$ cat config.mk
export PLATFORM = ihp-sg13g2
export DESIGN_NAME = fpu_op_sequencer
export DESIGN_NICKNAME = d
export VERILOG_FILES = /design/src/rtl/fpu_op_sequencer_pkg.sv /design/src/rtl/fpu_result_fifo.sv /design/src/rtl/fpu_op_sequencer.sv
export SDC_FILE = /design/constraint.sdc
export NUM_CORES = 1
export LEC_CHECK = 0
export ABC_AREA = 1
export ABC_CLOCK_PERIOD_IN_PS = 1600
export BUFFER_PORTS_ARGS = -buffer_cell sg13g2_buf_4
export CAP_MARGIN = 20
export CORE_AREA = 20 20 314 229
export CTS_CLUSTER_DIAMETER = 40
export DETAILED_ROUTE_END_ITERATION = 16
export DIE_AREA = 0 0 334 249
export HOLD_SLACK_MARGIN = 0.12
export SLEW_MARGIN = 25
export SYNTH_ARGS = -nofsm -noshare
export SYNTH_HDL_FRONTEND = slang
export SYNTH_SLANG_ARGS = --single-unit
$ cat constraint.sdc
create_clock -name m_clk -period 1.6 [get_ports m_clk]
set_clock_uncertainty 0.1 [all_clocks]
set_input_delay 0 -clock m_clk [delete_from_list [all_inputs] [get_ports m_clk]]
set_output_delay 0 -clock m_clk [all_outputs]
set_load 0.01 [all_outputs]
$ cat src/rtl/fpu_op_sequencer_pkg.sv
// Shared types for the FPU operand sequencer and its result FIFO.
// Holds the adder status enum, the sequencer states and the FIFO entry layout.
package FPU_types;

  typedef enum logic [1:0] {
    EXACT,
    INEXACT,
    UNDERFLOW,
    OVERFLOW
  } g_eStatus;

  typedef enum logic [1:0] {
    IDLE,
    ISSUE,
    WAIT
  } g_eSeqState;

  typedef struct packed {
    logic [31:0] data;
    g_eStatus    status;
  } g_sResult;

  function automatic logic [15:0] sat_inc16(input logic [15:0] v);
    return (v == 16'hFFFF) ? v : v + 16'd1;
  endfunction

endpackage

$ cat src/rtl/fpu_result_fifo.sv
// Small circular result FIFO between the adder and the downstream consumer.
// Pointers wrap modulo FIFO_DEPTH; count carries one extra bit for "full".
module fpu_result_fifo
  import FPU_types::*;
#(
  parameter int FIFO_DEPTH = 4
) (
  input  logic                          clk_i,
  input  logic                          rst_ni,
  input  logic                          push_i,
  input  g_sResult                      push_data_i,
  input  logic                          pop_i,
  output g_sResult                      pop_data_o,
  output logic                          full_o,
  output logic                          empty_o,
  output logic [$clog2(FIFO_DEPTH):0]   count_o
);

  localparam int AW = $clog2(FIFO_DEPTH);
  localparam logic [AW:0] DEPTH_C = (AW+1)'(FIFO_DEPTH);

  g_sResult      mem_q [FIFO_DEPTH];
  logic [AW-1:0] wr_ptr_q, wr_ptr_d;
  logic [AW-1:0] rd_ptr_q, rd_ptr_d;
  logic [AW:0]   count_q, count_d;
  logic          do_push, do_pop;

  assign full_o     = (count_q == DEPTH_C);
  assign empty_o    = (count_q == '0);
  assign count_o    = count_q;
  assign do_push    = push_i & ~full_o;
  assign do_pop     = pop_i & ~empty_o;
  assign pop_data_o = mem_q[rd_ptr_q];

  always_comb begin
    wr_ptr_d = wr_ptr_q;
    rd_ptr_d = rd_ptr_q;
    count_d  = count_q;
    if (do_push) wr_ptr_d = wr_ptr_q + 1'b1;
    if (do_pop)  rd_ptr_d = rd_ptr_q + 1'b1;
    unique case ({do_push, do_pop})
      2'b10:   count_d = count_q + 1'b1;
      2'b01:   count_d = count_q - 1'b1;
      default: count_d = count_q;
    endcase
  end

  always_ff @(posedge clk_i or negedge rst_ni) begin
    if (!rst_ni) begin
      wr_ptr_q <= '0;
      rd_ptr_q <= '0;
      count_q  <= '0;
    end else begin
      wr_ptr_q <= wr_ptr_d;
      rd_ptr_q <= rd_ptr_d;
      count_q  <= count_d;
    end
  end

  // Storage needs no reset: entries are only read once counted valid.
  always_ff @(posedge clk_i) begin
    if (do_push) mem_q[wr_ptr_q] <= push_data_i;
  end

endmodule

$ cat src/rtl/fpu_op_sequencer.sv
// Operand issue / result collection around the registered FP adder.
// Define FPU_SEQ_STATUS_CNT_EN to add saturating per-status result counters.
module fpu_op_sequencer
  import FPU_types::*;
#(
  parameter int FIFO_DEPTH = 4
) (
  input  logic        m_clk,
  input  logic        m_reset,
  input  logic        m_inValid,
  output logic        m_inReady,
  input  logic [31:0] m_inA,
  input  logic [31:0] m_inB,
  output logic [31:0] m_fpuOpA,
  output logic [31:0] m_fpuOpB,
  input  logic [31:0] m_fpuData,
  input  g_eStatus    m_fpuStatus,
  output logic        m_outValid,
  input  logic        m_outReady,
  output logic [31:0] m_outData,
  output g_eStatus    m_outStatus,
`ifdef FPU_SEQ_STATUS_CNT_EN
  output logic [15:0] m_cntInexact,
  output logic [15:0] m_cntUnderflow,
  output logic [15:0] m_cntOverflow,
`endif
  output logic        m_busy
);

  localparam int AW = $clog2(FIFO_DEPTH);
  localparam logic [AW:0] DEPTH_C = (AW+1)'(FIFO_DEPTH);

  g_eSeqState  state_q, state_d;
  logic [31:0] op_a_q, op_b_q;
  logic        accept;
  logic        fifo_push;
  logic        fifo_pop;
  logic        fifo_empty;
  logic        fifo_full_unused;
  logic [AW:0] fifo_count;
  g_sResult    push_data;
  g_sResult    head;

  always_comb begin
    state_d   = state_q;
    m_inReady = 1'b0;
    fifo_push = 1'b0;
    unique case (state_q)
      IDLE: begin
        m_inReady = (fifo_count < DEPTH_C);
        if (m_inValid && m_inReady) state_d = ISSUE;
      end
      ISSUE: state_d = WAIT;
      WAIT: begin
        fifo_push = 1'b1;
        state_d   = IDLE;
      end
      default: state_d = IDLE;
    endcase
  end

  assign accept = (state_q == IDLE) & m_inValid & m_inReady;

  always_ff @(posedge m_clk or negedge m_reset) begin
    if (!m_reset) begin
      state_q <= IDLE;
      op_a_q  <= '0;
      op_b_q  <= '0;
    end else begin
      state_q <= state_d;
      if (accept) begin
        op_a_q <= m_inA;
        op_b_q <= m_inB;
      end
    end
  end

  assign m_fpuOpA = op_a_q;
  assign m_fpuOpB = op_b_q;
  assign m_busy   = (state_q != IDLE);

  assign push_data = '{data: m_fpuData, status: m_fpuStatus};
  assign fifo_pop  = m_outValid & m_outReady;

  fpu_result_fifo #(
    .FIFO_DEPTH (FIFO_DEPTH)
  ) u_fifo (
    .clk_i       (m_clk),
    .rst_ni      (m_reset),
    .push_i      (fifo_push),
    .push_data_i (push_data),
    .pop_i       (fifo_pop),
    .pop_data_o  (head),
    .full_o      (fifo_full_unused),
    .empty_o     (fifo_empty),
    .count_o     (fifo_count)
  );

  assign m_outValid  = ~fifo_empty;
  assign m_outData   = head.data;
  assign m_outStatus = head.status;

`ifdef FPU_SEQ_STATUS_CNT_EN
  logic [15:0] cnt_inx_q, cnt_unf_q, cnt_ovf_q;

  always_ff @(posedge m_clk or negedge m_reset) begin
    if (!m_reset) begin
      cnt_inx_q <= '0;
      cnt_unf_q <= '0;
      cnt_ovf_q <= '0;
    end else if (fifo_push) begin
      if (m_fpuStatus == INEXACT)   cnt_inx_q <= sat_inc16(cnt_inx_q);
      if (m_fpuStatus == UNDERFLOW) cnt_unf_q <= sat_inc16(cnt_unf_q);
      if (m_fpuStatus == OVERFLOW)  cnt_ovf_q <= sat_inc16(cnt_ovf_q);
    end
  end

  assign m_cntInexact   = cnt_inx_q;
  assign m_cntUnderflow = cnt_unf_q;
  assign m_cntOverflow  = cnt_ovf_q;
`endif

endmodule

[Word-level counts from Yosys, hierarchy flattened]
Memories as Yosys holds them, arrays and structs flattened.
Cells that the tools add are included.
Word-level totals
  memories: 1
  memory bits (writable): 136
  output and inout bits: 101
  input port bits: 102
  flip-flop bits (word level): 73
Cells by class
  bitwise logic cells: 7
  eq/ne operators: 6
  add/sub/neg operators: 4
  reduce and logical (&&, ||, !) cells: 5
  mux-type cells: 7
  order comparisons: 1
Memories
  u_fifo.mem_q: depth 4, bits a word 34, rd ports 1, clocked after memory_dff 0, write ports 1, RTL line fpu_result_fifo.sv:22  | g_sResult mem_q [FIFO_DEPTH];
Operators by type and width (count)
  one-hot mux 3 bit (2 select lines): 1
  AND 1 bit: 5
  adder 2 x 1 -> 2 bit, second input constant: 2
  equality test 2 x 1 -> 1 bit, second input constant: 2
  equality test 2 bit, second input constant: 2
  two-way mux 1 bit: 4
  one-hot mux 2 bit (2 select lines): 1
  nonzero test 2 bit: 2
  adder 3 x 1 -> 3 bit, second input constant: 1
  equality test 3 bit, second input constant: 1
  zero test 3 bit: 1
  less-than comparator 3 bit, second input constant: 1
  subtractor 3 x 1 -> 3 bit, second input constant: 1
  zero test 2 bit: 1
  two-way mux 2 bit: 1
  inequality test 2 bit, second input constant: 1
  inverter 1 bit: 2
  logical AND 1 bit: 1

[Depth between registers and ports, before layout]
Gate-level depths: netlist (run 1).
  word-level depth: 6
  gate-level depth with buffers: 9

[By module]
A second synthesis (run 1) with hierarchy kept.
Second synthesis, totals
  cell total of the unflattened synthesis: 1008
  area total of the unflattened synthesis: 17300.8 um2
Modules (own cells, without submodules)
  fpu_result_fifo: cells each 718, times used 1, area each 12247.7 um2
  fpu_op_sequencer: cells each 290, times used 1, area each 5053.1 um2

[Worst setup path before layout (run 1)]
OpenSTA, ideal clock, no wires.
  path kind: register -> register
  from: reg u_fifo.count_q[0] (netlist: u_fifo.count_o[0])
  to: mem u_fifo.mem_q[2][24] (netlist bit)
  required time: 1373 ps
  cell stages (with the launch flop): 8
  arrival: 777 ps
  setup slack: 597 ps
  cells stage by stage: dfrbpq_1 > nor2_2 > nand2_2 > nand4_1 > buf_8 > buf_8 > buf_8 > o21ai_1
On the way
  word-level cells in the longest chain between the ends: 5
Ends and longest elaborated chain
  start: declaration: RTL line fpu_result_fifo.sv:25  | logic [AW:0] count_q, count_d;
  start signal: assignment: RTL line fpu_result_fifo.sv:56  | count_q <= count_d;
  equality test 3 bit: RTL line fpu_result_fifo.sv:28  | assign full_o = (count_q == DEPTH_C);
  inverter 1 bit: RTL line fpu_result_fifo.sv:31  | assign do_push = push_i & ~full_o;
  AND 1 bit: RTL line fpu_result_fifo.sv:31
  two-way mux 1 bit: RTL line fpu_result_fifo.sv:62  | if (do_push) mem_q[wr_ptr_q] <= push_data_i;
  two-way mux 1 bit (implied by the code): RTL line fpu_result_fifo.sv:62
  end: declaration: RTL line fpu_result_fifo.sv:22
Every way passes these cells.

[Worst setup path after layout (run 1)]
  from: reg u_fifo.rd_ptr_q[0]
  to: out m_outData[5]
On the way
  word-level cells in the longest chain between the ends: 1
Ends and longest elaborated chain
  start: declaration: RTL line fpu_result_fifo.sv:24  | logic [AW-1:0] rd_ptr_q, rd_ptr_d;
  start signal: assignment: RTL line fpu_result_fifo.sv:55  | rd_ptr_q <= rd_ptr_d;
  memory (4 x 34 bit)
  end: declaration: RTL line fpu_op_sequencer.sv:20  | output logic [31:0] m_outData,
Every way passes these cells.

==> parameters.txt, run 1 <==
Parameter                              Value

Logic synthesis
  Fraction of the yosys area taken by sequential cells ... 61.0%
  Unique masters post-synth ... 25
  Total of flip-flops plus latches after synthesis ... 209
  Number of standard cells after synthesis ... 863
  Mapped Area ... 16,800 um^2
  Synthesized area divided by synthesized cell count ... 19.4 um^2
  Number of synthesis warnings ... 1

Placed design
  Final weighted congestion of routability-driven global placement ... 0.502
  DP Cell Count ... 1,249
  Count of port buffers added during placement ... 202
  Placed wire-length estimate ... 28.3 mm
  Placement-stage worst setup slack ... 0.261 ns

Clock tree
  Level count of the clock H-tree ... 3
  Clock slew at reported path FFs ... 0.02 ns
  CTS Root Cell ... sg13g2_buf_16
  CTS tree ... done
  Maximum count of clock buffers along a single path ... 3
  Clk Latency, worst-skew pair ... 0.27 ns
  Clock net sink count ... 209
  Number of setup buffers added after CTS ... 0
  Clock buffer count from CTS ... 54

Power and ir drop
  Total power density per cell area ... 1060 nW/um^2
  Worst VDD drop ... 13,300 uV
  Leakage power ... 2400 nW
  Total power consumption of the routed design ... 27.0 mW

Setup path
  Critical path endpoint category ... primary output
  CP Max Fanout ... 8
  Type of the worst setup path ... reg2out
  CP Launch Type ... register
  CP required ... 1.50 ns
  Data arrival at the endpoint of the critical path ... 1.30 ns

Worst hold path
  Type of the most critical hold path ... reg2reg

Drt
  Average via count per standard cell ... 5.20
  Wirelength per Cell ... 26.1 um
  Via count ... 7,490
  Metal4 Routed Length ... 214 um
  Drc violations ... 0
  Metal3 Wirelength ... 16.5 mm
  First DRT Iteration DRCs ... 264
  Metal2 wire length ... 20.8 mm
  Total iterations of the first detailed-routing run ... 4
  Highest routing layer actually used ... Metal4
  Remaining number of nets flagged by the antenna check after routing ... 0
  Post-Route WL ... 37.6 mm

STA
  FMAX ... 0.716 GHz
  Number of max-fanout violations in the final report ... 0
  Time the worst path needs with I/O delays and setup ... 1.40 ns
  Hold Slack ... 0.175 ns
  Number of max-slew violations in the final report ... 0
  Count of final hold-check violations ... 0
  Rel. slew slack ... 87.6%
  Aggregate negative setup slack ... 0 ns
  Worst-margin pin slew ... 0.311 ns
  Unrepaired setup endpoints after global routing ... no
  Setup violators final ... 0
  Final setup slack of the worst path ... 0.203 ns
  Final period utilization ... 87.3%

Cells and area
  Fraction of layout instances using a drive strength above 1 ... 24.2%
  Diode count ... 0
  Relative area change from synthesis to final layout ... 52.2%
  Count of non-filler cells in the finished layout ... 1,441
  Final Net Count ... 1,509

Floorplan
  Core box area ... 60,000 um^2
  Full die area ... 83,200 um^2
  Well-Tap Cells ... 0
  Cell Rows ... 54
  # IOs ... 203
  Effective utilization at floorplan ... 28.0%
  Width of the die ... 334 um
  DIE HEIGHT ... 249 um

Global route
  Largest net degree at the start of global routing ... 9
  Total gr overflow ... 0
  GR Util All Layers ... 5.97%
  Global-route wire length before repair ... 58.0 mm
  Via count of the first global-routing pass ... 8,218
  Antenna violations before repair ... 0

Run
  Max-cap violations ... 0

Outcome
  Result of the run ... complete, no violations
-- worst paths after layout --
kind / end / cells after the start / slack [ns] / from
hold / removal: state_q[1] / 1 / 0.17 / state_q[1]
max in group asynchronous: m_fpuOpA[1] / 4 / 0.68 / m_reset
min in group asynchronous: m_fpuOpA[14] / 2 / 0.21 / m_reset
setup reg to reg: u_fifo.mem_q[1][25] / 7 / 0.29 / u_fifo.count_o[0]
setup / recovery: m_outData[5] / 6 / 0.20 / u_fifo.rd_ptr_q[0]
hold reg to reg: state_q[1] / 1 / 0.17 / state_q[1]
-- critical path, stage by stage (launching register included) --
cell             delay [ns]
sg13g2_dfrbpq_2        0.24
sg13g2_buf_2           0.14
sg13g2_buf_2           0.14
sg13g2_buf_1           0.17
sg13g2_a21oi_1         0.10
sg13g2_a22oi_1         0.11
sg13g2_buf_4           0.12
-- cells in the mapped netlist --
library cell	count	area [um^2]
sg13g2_nor3_1	1	9.07
sg13g2_buf_2	12	109
sg13g2_inv_2	2	14.5
sg13g2_nand2_2	5	54.4
sg13g2_nor2_1	43	312
sg13g2_a22oi_1	34	369
sg13g2_nand2b_1	2	18.1
sg13g2_xnor2_1	3	43.5
sg13g2_tiehi	1	7.26
sg13g2_o21ai_1	102	925
sg13g2_inv_1	41	223
sg13g2_nand2_1	179	1300
sg13g2_nor2_2	2	21.8
sg13g2_buf_4	20	290
sg13g2_nor2b_1	2	18.1
sg13g2_dfrbpq_1	209	10200
sg13g2_buf_16	3	136
sg13g2_a21oi_2	20	290
sg13g2_buf_1	13	94.3
sg13g2_mux2_1	64	1160
sg13g2_buf_8	13	307
sg13g2_a21oi_1	85	771
sg13g2_nand3_1	3	27.2
sg13g2_inv_4	1	10.9
sg13g2_nand4_1	3	32.7
-- layer usage --
layer	vias to the layer above	global-route usage, %
Metal3	38	9.58
Metal4	0	0
Metal1	4070	-
Metal5	-	0
Metal2	3382	14.9
-- power by group --
group	switching [mW]	internal (mW)	total, mW
clock	2.25	6.19	8.44
combinational	3.38	3.64	7.02
sequential	0.933	10.6	11.5
-- metrics by stage --
step	area [um^2]	util, %
after global placement	20600	34.4
after global routing	25500	42.6
after floorplan	17800	-
after detailed placement	20600	34.4
final	25500	42.6
after CTS	25500	42.6
-- timing repair --
item	in CTS	in global routing
hold endpoints to repair	222	0
hold buffers	102	0
setup endpoints to repair	1	16
resized for setup	1	8
-- cell families after synthesis --
kind of cell	Yosys count	share of synthesized area, %
AOI/OAI and AO/OA	241	14.0
and+or+nand+nor	240	10.7
DFF	209	61.0
buffers and inverters	105	7.06
muxes	64	6.92
xor gates and xnor gates	3	0.259
other	1	0.0432
-- flip-flops by register name, indices dropped and copies added (netlist names) --
name / cells
m_fpuOpA: 32
u_fifo.wr_ptr_q: 2
m_fpuOpB: 32
u_fifo.rd_ptr_q: 2
u_fifo.count_o: 3
state_q: 2
u_fifo.mem_q: 136
-- cell usage in the layout (no fill, tap or decap), drive strengths merged, types with 34 or more instances in the layout --
cell / Yosys / final
buf: 61 / 385
dfrbpq: 209 / 209
nand2: 184 / 184
tiehi: 1 / 136
a21oi: 105 / 105
o21ai: 102 / 102
dlygate4sd3: 0 / 102
mux2: 64 / 64
inv: 44 / 61
nor2: 45 / 45
a22oi: 34 / 34
-- layout make-up --
type                       count  area (um^2)
fill                        3491        34400
sequential                   209        10200
clock inverter                17          147
clock buffer                  73         3070
timing repair buffer         414         5490
tie                          136          987
inverter                      44          254
multi-input combinational    548         5350
(Power assumes the default switching activity.)
==> run 2, diff against run 1 <==
CORE_AREA = 20 20 319 232   (was 20 20 314 229)
DIE_AREA = 0 0 339 252   (was 0 0 334 249)
SYNTH_HIERARCHICAL = 1   (was default)
==> run 2 against run 1 <==
Count of clock-buffer cells in the layout shrank 4; sequential share of layout area shrank 1.1 points; die area grew 2.7%; clock power shrank 1%; synthesized area grew 3.0%; flip-flop and latch count is the same; first-iteration DRC count grew 23%; power grew 0.35%; sequential power is essentially flat; design area grew 2.8%; via count grew 13%; combinational power grew 2%; critical path type unchanged; highest routed layer unchanged.
==> parameters.txt, run 2 <==
Parameter                              Value

Outcome
  Result of the run ... complete, no violations (unchanged)

Setup path
  CP Launch Type ... register (unchanged)
  Worst setup startpoint ... u_fifo/rd_ptr_q[0] (was u_fifo.rd_ptr_q[0])
  Data arrival at the endpoint of the critical path ... 1.36 ns (was 1.30 ns)
  Ordered cell list for the critical path ... buf_2, buf_1, buf_1, a21oi_1, a22oi_1, buf_4 (was buf_2, buf_2, buf_1, a21oi_1, a22oi_1, buf_4)
  Critical path endpoint category ... primary output (unchanged)
  CP required ... 1.50 ns (about the same)
  Worst reg2reg path depth ... 7 (unchanged)
  Capture point of the worst reg-to-reg path ... u_fifo/mem_q[1][29] (was u_fifo.mem_q[1][25])
  Buffers & Inverters on Critical Path ... 4 (unchanged)
  Crit path largest cell delay ... 0.24 ns (about the same)
  Setup crit end ... m_outData[25] (was m_outData[5])
  Setup slack, reg-to-reg ... 0.16 ns (was 0.29 ns)
  Worst flop-to-flop path startpoint ... state_q[1] (was u_fifo.count_o[0])
  Type of the worst setup path ... reg2out (unchanged)
  CP Max Fanout ... 8 (unchanged)
  Largest delay share family, worst path ... buffers and inverters (unchanged)
  Cell with the largest stage delay on the worst path ... sg13g2_dfrbpq_1 (was sg13g2_dfrbpq_2)
  Critical path depth in cells ... 6 (unchanged)
  Dominant cell type by count on the critical path ... sg13g2_buf_1 (was sg13g2_buf_2)

Cells and area
  Leading cell types in the layout, fill and taps excluded ... sg13g2_nand2_1, sg13g2_dfrbpq_1, sg13g2_buf_4, sg13g2_o21ai_1, sg13g2_tiehi (was sg13g2_dfrbpq_1, sg13g2_buf_4, sg13g2_nand2_1, sg13g2_tiehi)
  Fraction of layout instances using a drive strength above 1 ... 19.4% (was 24.2%)
  Relative area change from synthesis to final layout ... 51.8% (was 52.2%)
  Design Area, Final ... 26,300 um^2 (was 25,500 um^2)
  Count of non-filler cells in the finished layout ... 1,612 (was 1,441)
  Register with the most flip-flops ... u_fifo/mem_q (was u_fifo.mem_q)
  Most common library cell in the layout ignoring fill and taps ... sg13g2_nand2_1 (was sg13g2_dfrbpq_1)
  Number of flip-flops under the largest register name ... 136 (unchanged)
  Final Net Count ... 1,681 (was 1,509)
  Diode count ... 0 (unchanged)

Placed design
  DP Cell Count ... 1,404 (was 1,249)
  Count of port buffers added during placement ... 202 (unchanged)
  Final weighted congestion of routability-driven global placement ... 0.532 (was 0.502)
  Placed wire-length estimate ... 30.7 mm (was 28.3 mm)
  Area after DPL ... 21,100 um^2 (was 20,600 um^2)

Drt
  Wirelength per Cell ... 25.0 um (was 26.1 um)
  Post-Route WL ... 40.3 mm (was 37.6 mm)
  First DRT Iteration DRCs ... 324 (was 264)
  Metal2 wire length ... 21.6 mm (was 20.8 mm)
  Metal3 Wirelength ... 17.7 mm (was 16.5 mm)
  Drc violations ... 0 (unchanged)
  Highest routing layer actually used ... Metal4 (unchanged)
  Average via count per standard cell ... 5.24 (was 5.20)
  Remaining number of nets flagged by the antenna check after routing ... 0 (unchanged)
  Via count ... 8,454 (was 7,490)
  Metal4 Routed Length ... 1.02 mm (was 214 um)
  Total iterations of the first detailed-routing run ... 4 (unchanged)

STA
  FMAX ... 0.686 GHz (was 0.716 GHz)
  Hold Slack ... 0.165 ns (was 0.175 ns)
  Aggregate negative setup slack ... 0 ns (unchanged)
  Time the worst path needs with I/O delays and setup ... 1.46 ns (was 1.40 ns)
  Unrepaired setup endpoints after global routing ... no (unchanged)
  Number of max-fanout violations in the final report ... 0 (unchanged)
  Setup violators final ... 0 (unchanged)
  Final period utilization ... 91.1% (was 87.3%)
  Worst-margin pin slew ... 0.284 ns (was 0.311 ns)
  Number of max-slew violations in the final report ... 0 (unchanged)
  Rel. slew slack ... 88.7% (was 87.6%)
  Count of final hold-check violations ... 0 (unchanged)

Floorplan
  # IOs ... 203 (unchanged)
  DIE HEIGHT ... 252 um (was 249 um)
  Core box area ... 62,100 um^2 (was 60,000 um^2)
  Cell Rows ... 55 (was 54)
  Width of the die ... 339 um (was 334 um)
  Effective utilization at floorplan ... 27.9% (was 28.0%)
  Well-Tap Cells ... 0 (unchanged)
  Full die area ... 85,400 um^2 (was 83,200 um^2)

Clock tree
  Clk Latency, worst-skew pair ... 0.27 ns (about the same)
  Clock slew at reported path FFs ... 0.02 ns (about the same)
  Level count of the clock H-tree ... 3 (unchanged)
  Maximum count of clock buffers along a single path ... 3 (unchanged)
  CTS tree ... done (unchanged)
  Clock buffer count from CTS ... 51 (was 54)
  Clock net sink count ... 209 (unchanged)
  CTS Root Cell ... sg13g2_buf_16 (unchanged)
  Number of setup buffers added after CTS ... 0 (unchanged)

Run
  Max-cap violations ... 0 (unchanged)

Logic synthesis
  Number of standard cells after synthesis ... 1,007 (was 863)
  Mapped Area ... 17,300 um^2 (was 16,800 um^2)
  Synthesized area divided by synthesized cell count ... 17.2 um^2 (was 19.4 um^2)
  Number of synthesis warnings ... 4 (was 1)

Worst hold path
  Type of the most critical hold path ... reg2reg (unchanged)

Global route
  Largest net degree at the start of global routing ... 9 (unchanged)
  GR Util All Layers ... 6.22% (was 5.97%)
  Via count of the first global-routing pass ... 9,177 (was 8,218)
  Global-route wire length before repair ... 63.3 mm (was 58.0 mm)
  Total gr overflow ... 0 (unchanged)
  Antenna violations before repair ... 0 (unchanged)

Power and ir drop
  Total power consumption of the routed design ... 27.1 mW (was 27.0 mW)
  Leakage power ... 2480 nW (was 2400 nW)
  Total power density per cell area ... 1030 nW/um^2 (was 1060 nW/um^2)
  Worst VDD drop ... 49,000 uV (was 13,300 uV)
-- run 2: changes by cell type in the layout (fill, tap and decap cells not counted), moves of 4 or more --
cell,change
sg13g2_a21oi_1,-12
sg13g2_a21oi_2,-19
sg13g2_buf_1,+25
sg13g2_dlygate4sd3_1,+20
sg13g2_inv_1,+11
sg13g2_inv_4,-4
sg13g2_mux2_1,-64
sg13g2_nand2_1,+166
sg13g2_nand2_2,-5
sg13g2_nand3_1,+66
sg13g2_nor2_1,-40
sg13g2_o21ai_1,+35
-- run 2: worst min path at each step --
stage,from,end,cells after the start
2_1_floorplan,m_reset,m_fpuOpA[0],0
3_3_place_gp,m_inA[6],m_fpuOpA[6],3
3_5_place_dp,m_inA[20],m_fpuOpA[20],3
4_1_cts,m_inA[16],m_fpuOpA[16],4
5_1_grt,m_inA[10],m_fpuOpA[10],4
6_report,state_q[1],state_q[1],1
-- run 2: layout make-up --
class,count,area (um^2)
sequential,209,10200
clock inverter,17,132
clock buffer,69,3020
tie,136,987
timing repair buffer,459,6040
multi-input combinational,674,5580
fill,3685,35800
inverter,48,263
-- run 2: stage by stage --
stage / util [%] / setup slack, ns
after detailed placement: 34.0 / 0.141
after global placement: 34.0 / 0.198
after CTS: 42.3 / 0.106
after global routing: 42.3 / 0.000760
after floorplan: - / 0.504
final: 42.3 / 0.142
-- run 2: worst register-to-register path, stage by stage, from the launching register on --
cell	delay, ns
sg13g2_dfrbpq_1	0.19
sg13g2_nor2b_1	0.14
sg13g2_inv_1	0.06
sg13g2_a21oi_2	0.11
sg13g2_nand3_1	0.20
sg13g2_buf_1	0.20
sg13g2_buf_1	0.17
sg13g2_o21ai_1	0.12
-- run 2: repair_timing --
item / in CTS / in global routing
setup endpoints to repair: 0 / 2
hold endpoints to repair: 229 / 0
hold buffers: 122 / 0
resized for setup: 0 / 1
-- run 2: report_power, final --
part           switching [mW]  internal, mW
clock                    2.24          6.08
sequential              0.944          10.7
combinational            3.69          3.46
total                    6.88          20.2
-- run 2: metal layers --
| layer | vias up | GRT usage (%) |
|---|---|---|
| Metal5 | - | 0 |
| Metal4 | 0 | 0.340 |
| Metal3 | 86 | 10.3 |
| Metal2 | 3841 | 14.7 |
| Metal1 | 4527 | - |
==> run 3, diff against run 2 <==
GPL_TIMING_DRIVEN = 0   (was default)
==> run 3 against run 2 <==
Global-route usage up 1.1 points; sequential power about the same; critical path depth up 5; register-to-register slack worse by 0.08 ns; count of clock-buffer cells in the layout up 4; flip-flop and latch count unchanged; largest power group unchanged.
==> parameters.txt, run 3 (synthesized netlist as in run 2, its figures left out) <==
Parameter                              Value

Cells and area
  Count of non-filler cells in the finished layout ... 1,628 (was 1,612)
  Most common library cell in the layout ignoring fill and taps ... sg13g2_nand2_1 (unchanged)
  Area occupied by multi-input gates ... 5580 um^2 (about the same)
  Diode count ... 0 (unchanged)
  Register with the most flip-flops ... u_fifo/mem_q (unchanged)
  Final Net Count ... 1,693 (was 1,681)
  Filler Cells Inserted ... 3,680 (was 3,685)
  Fraction of layout instances using a drive strength above 1 ... 23.2% (was 19.4%)
  Combined flip-flop and latch cell area ... 10,200 um^2 (unchanged)
  Number of flip-flops under the largest register name ... 136 (unchanged)
  Leading cell types in the layout, fill and taps excluded ... sg13g2_nand2_1, sg13g2_buf_4, sg13g2_dfrbpq_1, sg13g2_o21ai_1, sg13g2_tiehi (was sg13g2_nand2_1, sg13g2_dfrbpq_1, sg13g2_buf_4, sg13g2_o21ai_1, sg13g2_tiehi)
  Relative area change from synthesis to final layout ... 55.9% (was 51.8%)
  Design Area, Final ... 27,000 um^2 (was 26,300 um^2)

STA
  FMAX ... 0.657 GHz (was 0.686 GHz)
  Final setup slack of the worst path ... 0.0790 ns (was 0.142 ns)
  Time the worst path needs with I/O delays and setup ... 1.52 ns (was 1.46 ns)
  Worst-margin pin slew ... 0.267 ns (was 0.284 ns)
  Count of final hold-check violations ... 0 (unchanged)
  Number of max-slew violations in the final report ... 0 (unchanged)
  Setup violators final ... 0 (unchanged)
  Rel. slew slack ... 89.3% (was 88.7%)
  Number of max-fanout violations in the final report ... 0 (unchanged)
  Aggregate negative setup slack ... 0 ns (unchanged)
  Final period utilization ... 95.1% (was 91.1%)

Drt
  Highest routing layer actually used ... Metal4 (unchanged)
  Wirelength per Cell ... 29.4 um (was 25.0 um)
  Metal3 Wirelength ... 22.3 mm (was 17.7 mm)
  Via count ... 8,787 (was 8,454)
  Post-Route WL ... 47.9 mm (was 40.3 mm)
  Total iterations of the first detailed-routing run ... 4 (unchanged)
  Average via count per standard cell ... 5.40 (was 5.24)
  Metal2 wire length ... 24.5 mm (was 21.6 mm)
  First DRT Iteration DRCs ... 372 (was 324)
  Metal4 Routed Length ... 1.09 mm (was 1.02 mm)
  Remaining number of nets flagged by the antenna check after routing ... 0 (unchanged)
  Drc violations ... 0 (unchanged)

Global route
  GR Util All Layers ... 7.28% (was 6.22%)
  Antenna violations before repair ... 0 (unchanged)
  Largest net degree at the start of global routing ... 9 (unchanged)
  Global-route wire length before repair ... 71.9 mm (was 63.3 mm)
  Total gr overflow ... 0 (unchanged)
  Via count of the first global-routing pass ... 9,366 (was 9,177)

Setup path
  Critical path endpoint category ... register (was primary output)
  Largest delay share family, worst path ... buffers and inverters (unchanged)
  CP required ... 1.64 ns (was 1.50 ns)
  CP Max Fanout ... 8 (unchanged)
  Cell with the largest stage delay on the worst path ... sg13g2_dfrbpq_1 (unchanged)
  Ordered cell list for the critical path ... nor2b_2, inv_1, a21oi_2, buf_1, nand3_1, buf_8, buf_16, buf_4, buf_16, buf_4, o21ai_1 (was buf_2, buf_1, buf_1, a21oi_1, a22oi_1, buf_4)
  Buffers & Inverters on Critical Path ... 7 (was 4)
  Type of the worst setup path ... reg2reg (was reg2out)
  Crit path largest cell delay ... 0.19 ns (was 0.24 ns)
  CP Launch Type ... register (unchanged)
  Data arrival at the endpoint of the critical path ... 1.56 ns (was 1.36 ns)

Placed design
  Placement-stage worst setup slack ... -0.237 ns (was 0.141 ns)
  Placed wire-length estimate ... 37.1 mm (was 30.7 mm)
  DP Cell Count ... 1,425 (was 1,404)
  Area after DPL ... 21,800 um^2 (was 21,100 um^2)
  Count of port buffers added during placement ... 202 (unchanged)
  Final weighted congestion of routability-driven global placement ... 0.529 (was 0.532)

Floorplan
  Full die area ... 85,400 um^2 (unchanged)
  Core box area ... 62,100 um^2 (unchanged)
  Width of the die ... 339 um (unchanged)
  # IOs ... 203 (unchanged)
  Effective utilization at floorplan ... 27.9% (unchanged)
  Well-Tap Cells ... 0 (unchanged)
  Cell Rows ... 55 (unchanged)
  DIE HEIGHT ... 252 um (unchanged)

Power and ir drop
  Leakage power ... 2440 nW (was 2480 nW)
  Worst VDD drop ... 18,000 uV (was 49,000 uV)
  Total power density per cell area ... 1040 nW/um^2 (was 1030 nW/um^2)
  Total power consumption of the routed design ... 28.0 mW (was 27.1 mW)

Clock tree
  Level count of the clock H-tree ... 3 (unchanged)
  Clock slew at reported path FFs ... 0.02 ns (about the same)
  Clock buffer count from CTS ... 54 (was 51)
  CTS tree ... done (unchanged)
  Clock net sink count ... 209 (unchanged)
  Maximum count of clock buffers along a single path ... 3 (unchanged)
  CTS Root Cell ... sg13g2_buf_16 (unchanged)
  Clk Latency, worst-skew pair ... 0.27 ns (about the same)

Run
  Max-cap violations ... 0 (unchanged)

Outcome
  Result of the run ... complete, no violations (unchanged)

Worst hold path
  Type of the most critical hold path ... reg2reg (unchanged)
[run 3: changes by cell type in the layout (fill, tap and decap cells not counted), sizes merged]
cell / change
dlygate4sd3: -15
inv: +3
buf: +28
[run 3: worst register-to-register path: cells and delay by family (launching register included)]
family                 cells  stage delay [ns]
AND/OR/NAND/NOR            2             0.23
flip-flops                 1             0.19
buffers and inverters      7             0.65
AO/OA/AOI/OAI              2             0.21
[run 3: repair_timing]
| action | CTS | global route |
|---|---|---|
| gates resized for setup | 24 | 24 |
| hold buffers | 107 | 0 |
| endpoints found under the hold margin | 213 | 0 |
| setup buffers | 1 | 2 |
| pin swaps | 2 | 7 |
| setup endpoints to repair | 66 | 54 |
[run 3: metrics by stage]
stage | util, % | hold slack, ns
global placement | 34.2 | 0.0759
floorplan | - | -0.00299
global route | 43.4 | 0.162
finish | 43.4 | 0.167
detailed placement | 35.1 | 0.0759
CTS | 43.3 | 0.141
[run 3: where the power goes]
part | internal (mW) | total [mW] | switching (mW)
registers | 10.7 | 11.5 | 0.879
clock network | 6.18 | 8.48 | 2.30
logic | 3.76 | 7.96 | 4.20
total | 20.6 | 28.0 | 7.38
[run 3: cell type report]
type	instances	share of cell area (%)
sequential	209	38.0
multi-input combinational	674	20.7
timing repair buffer	393	20.2
clock buffer	73	11.4
buffer	75	4.55
tie	136	3.66
inverter	48	0.996
clock inverter	20	0.552
[run 3: path summary, 6_finish.rpt]
check                      cells after the start  slack (ns)        from             endpoint
max                                           11        0.08  state_q[1]  u_fifo/mem_q[3][19]
min                                            1        0.17  state_q[1]           state_q[1]
max reg2reg                                   11        0.08  state_q[1]  u_fifo/mem_q[3][19]
min reg2reg                                    1        0.17  state_q[1]           state_q[1]
max in group asynchronous                      5        0.38     m_reset         m_fpuOpB[21]
min in group asynchronous                      3        0.35     m_reset          m_fpuOpA[7]
[run 3: routing by layer]
metal	vias to the layer above	GRT usage, %
Metal1	4564	-
Metal2	4073	16.9
Metal3	150	12.5
Metal4	0	0.212
Metal5	-	0
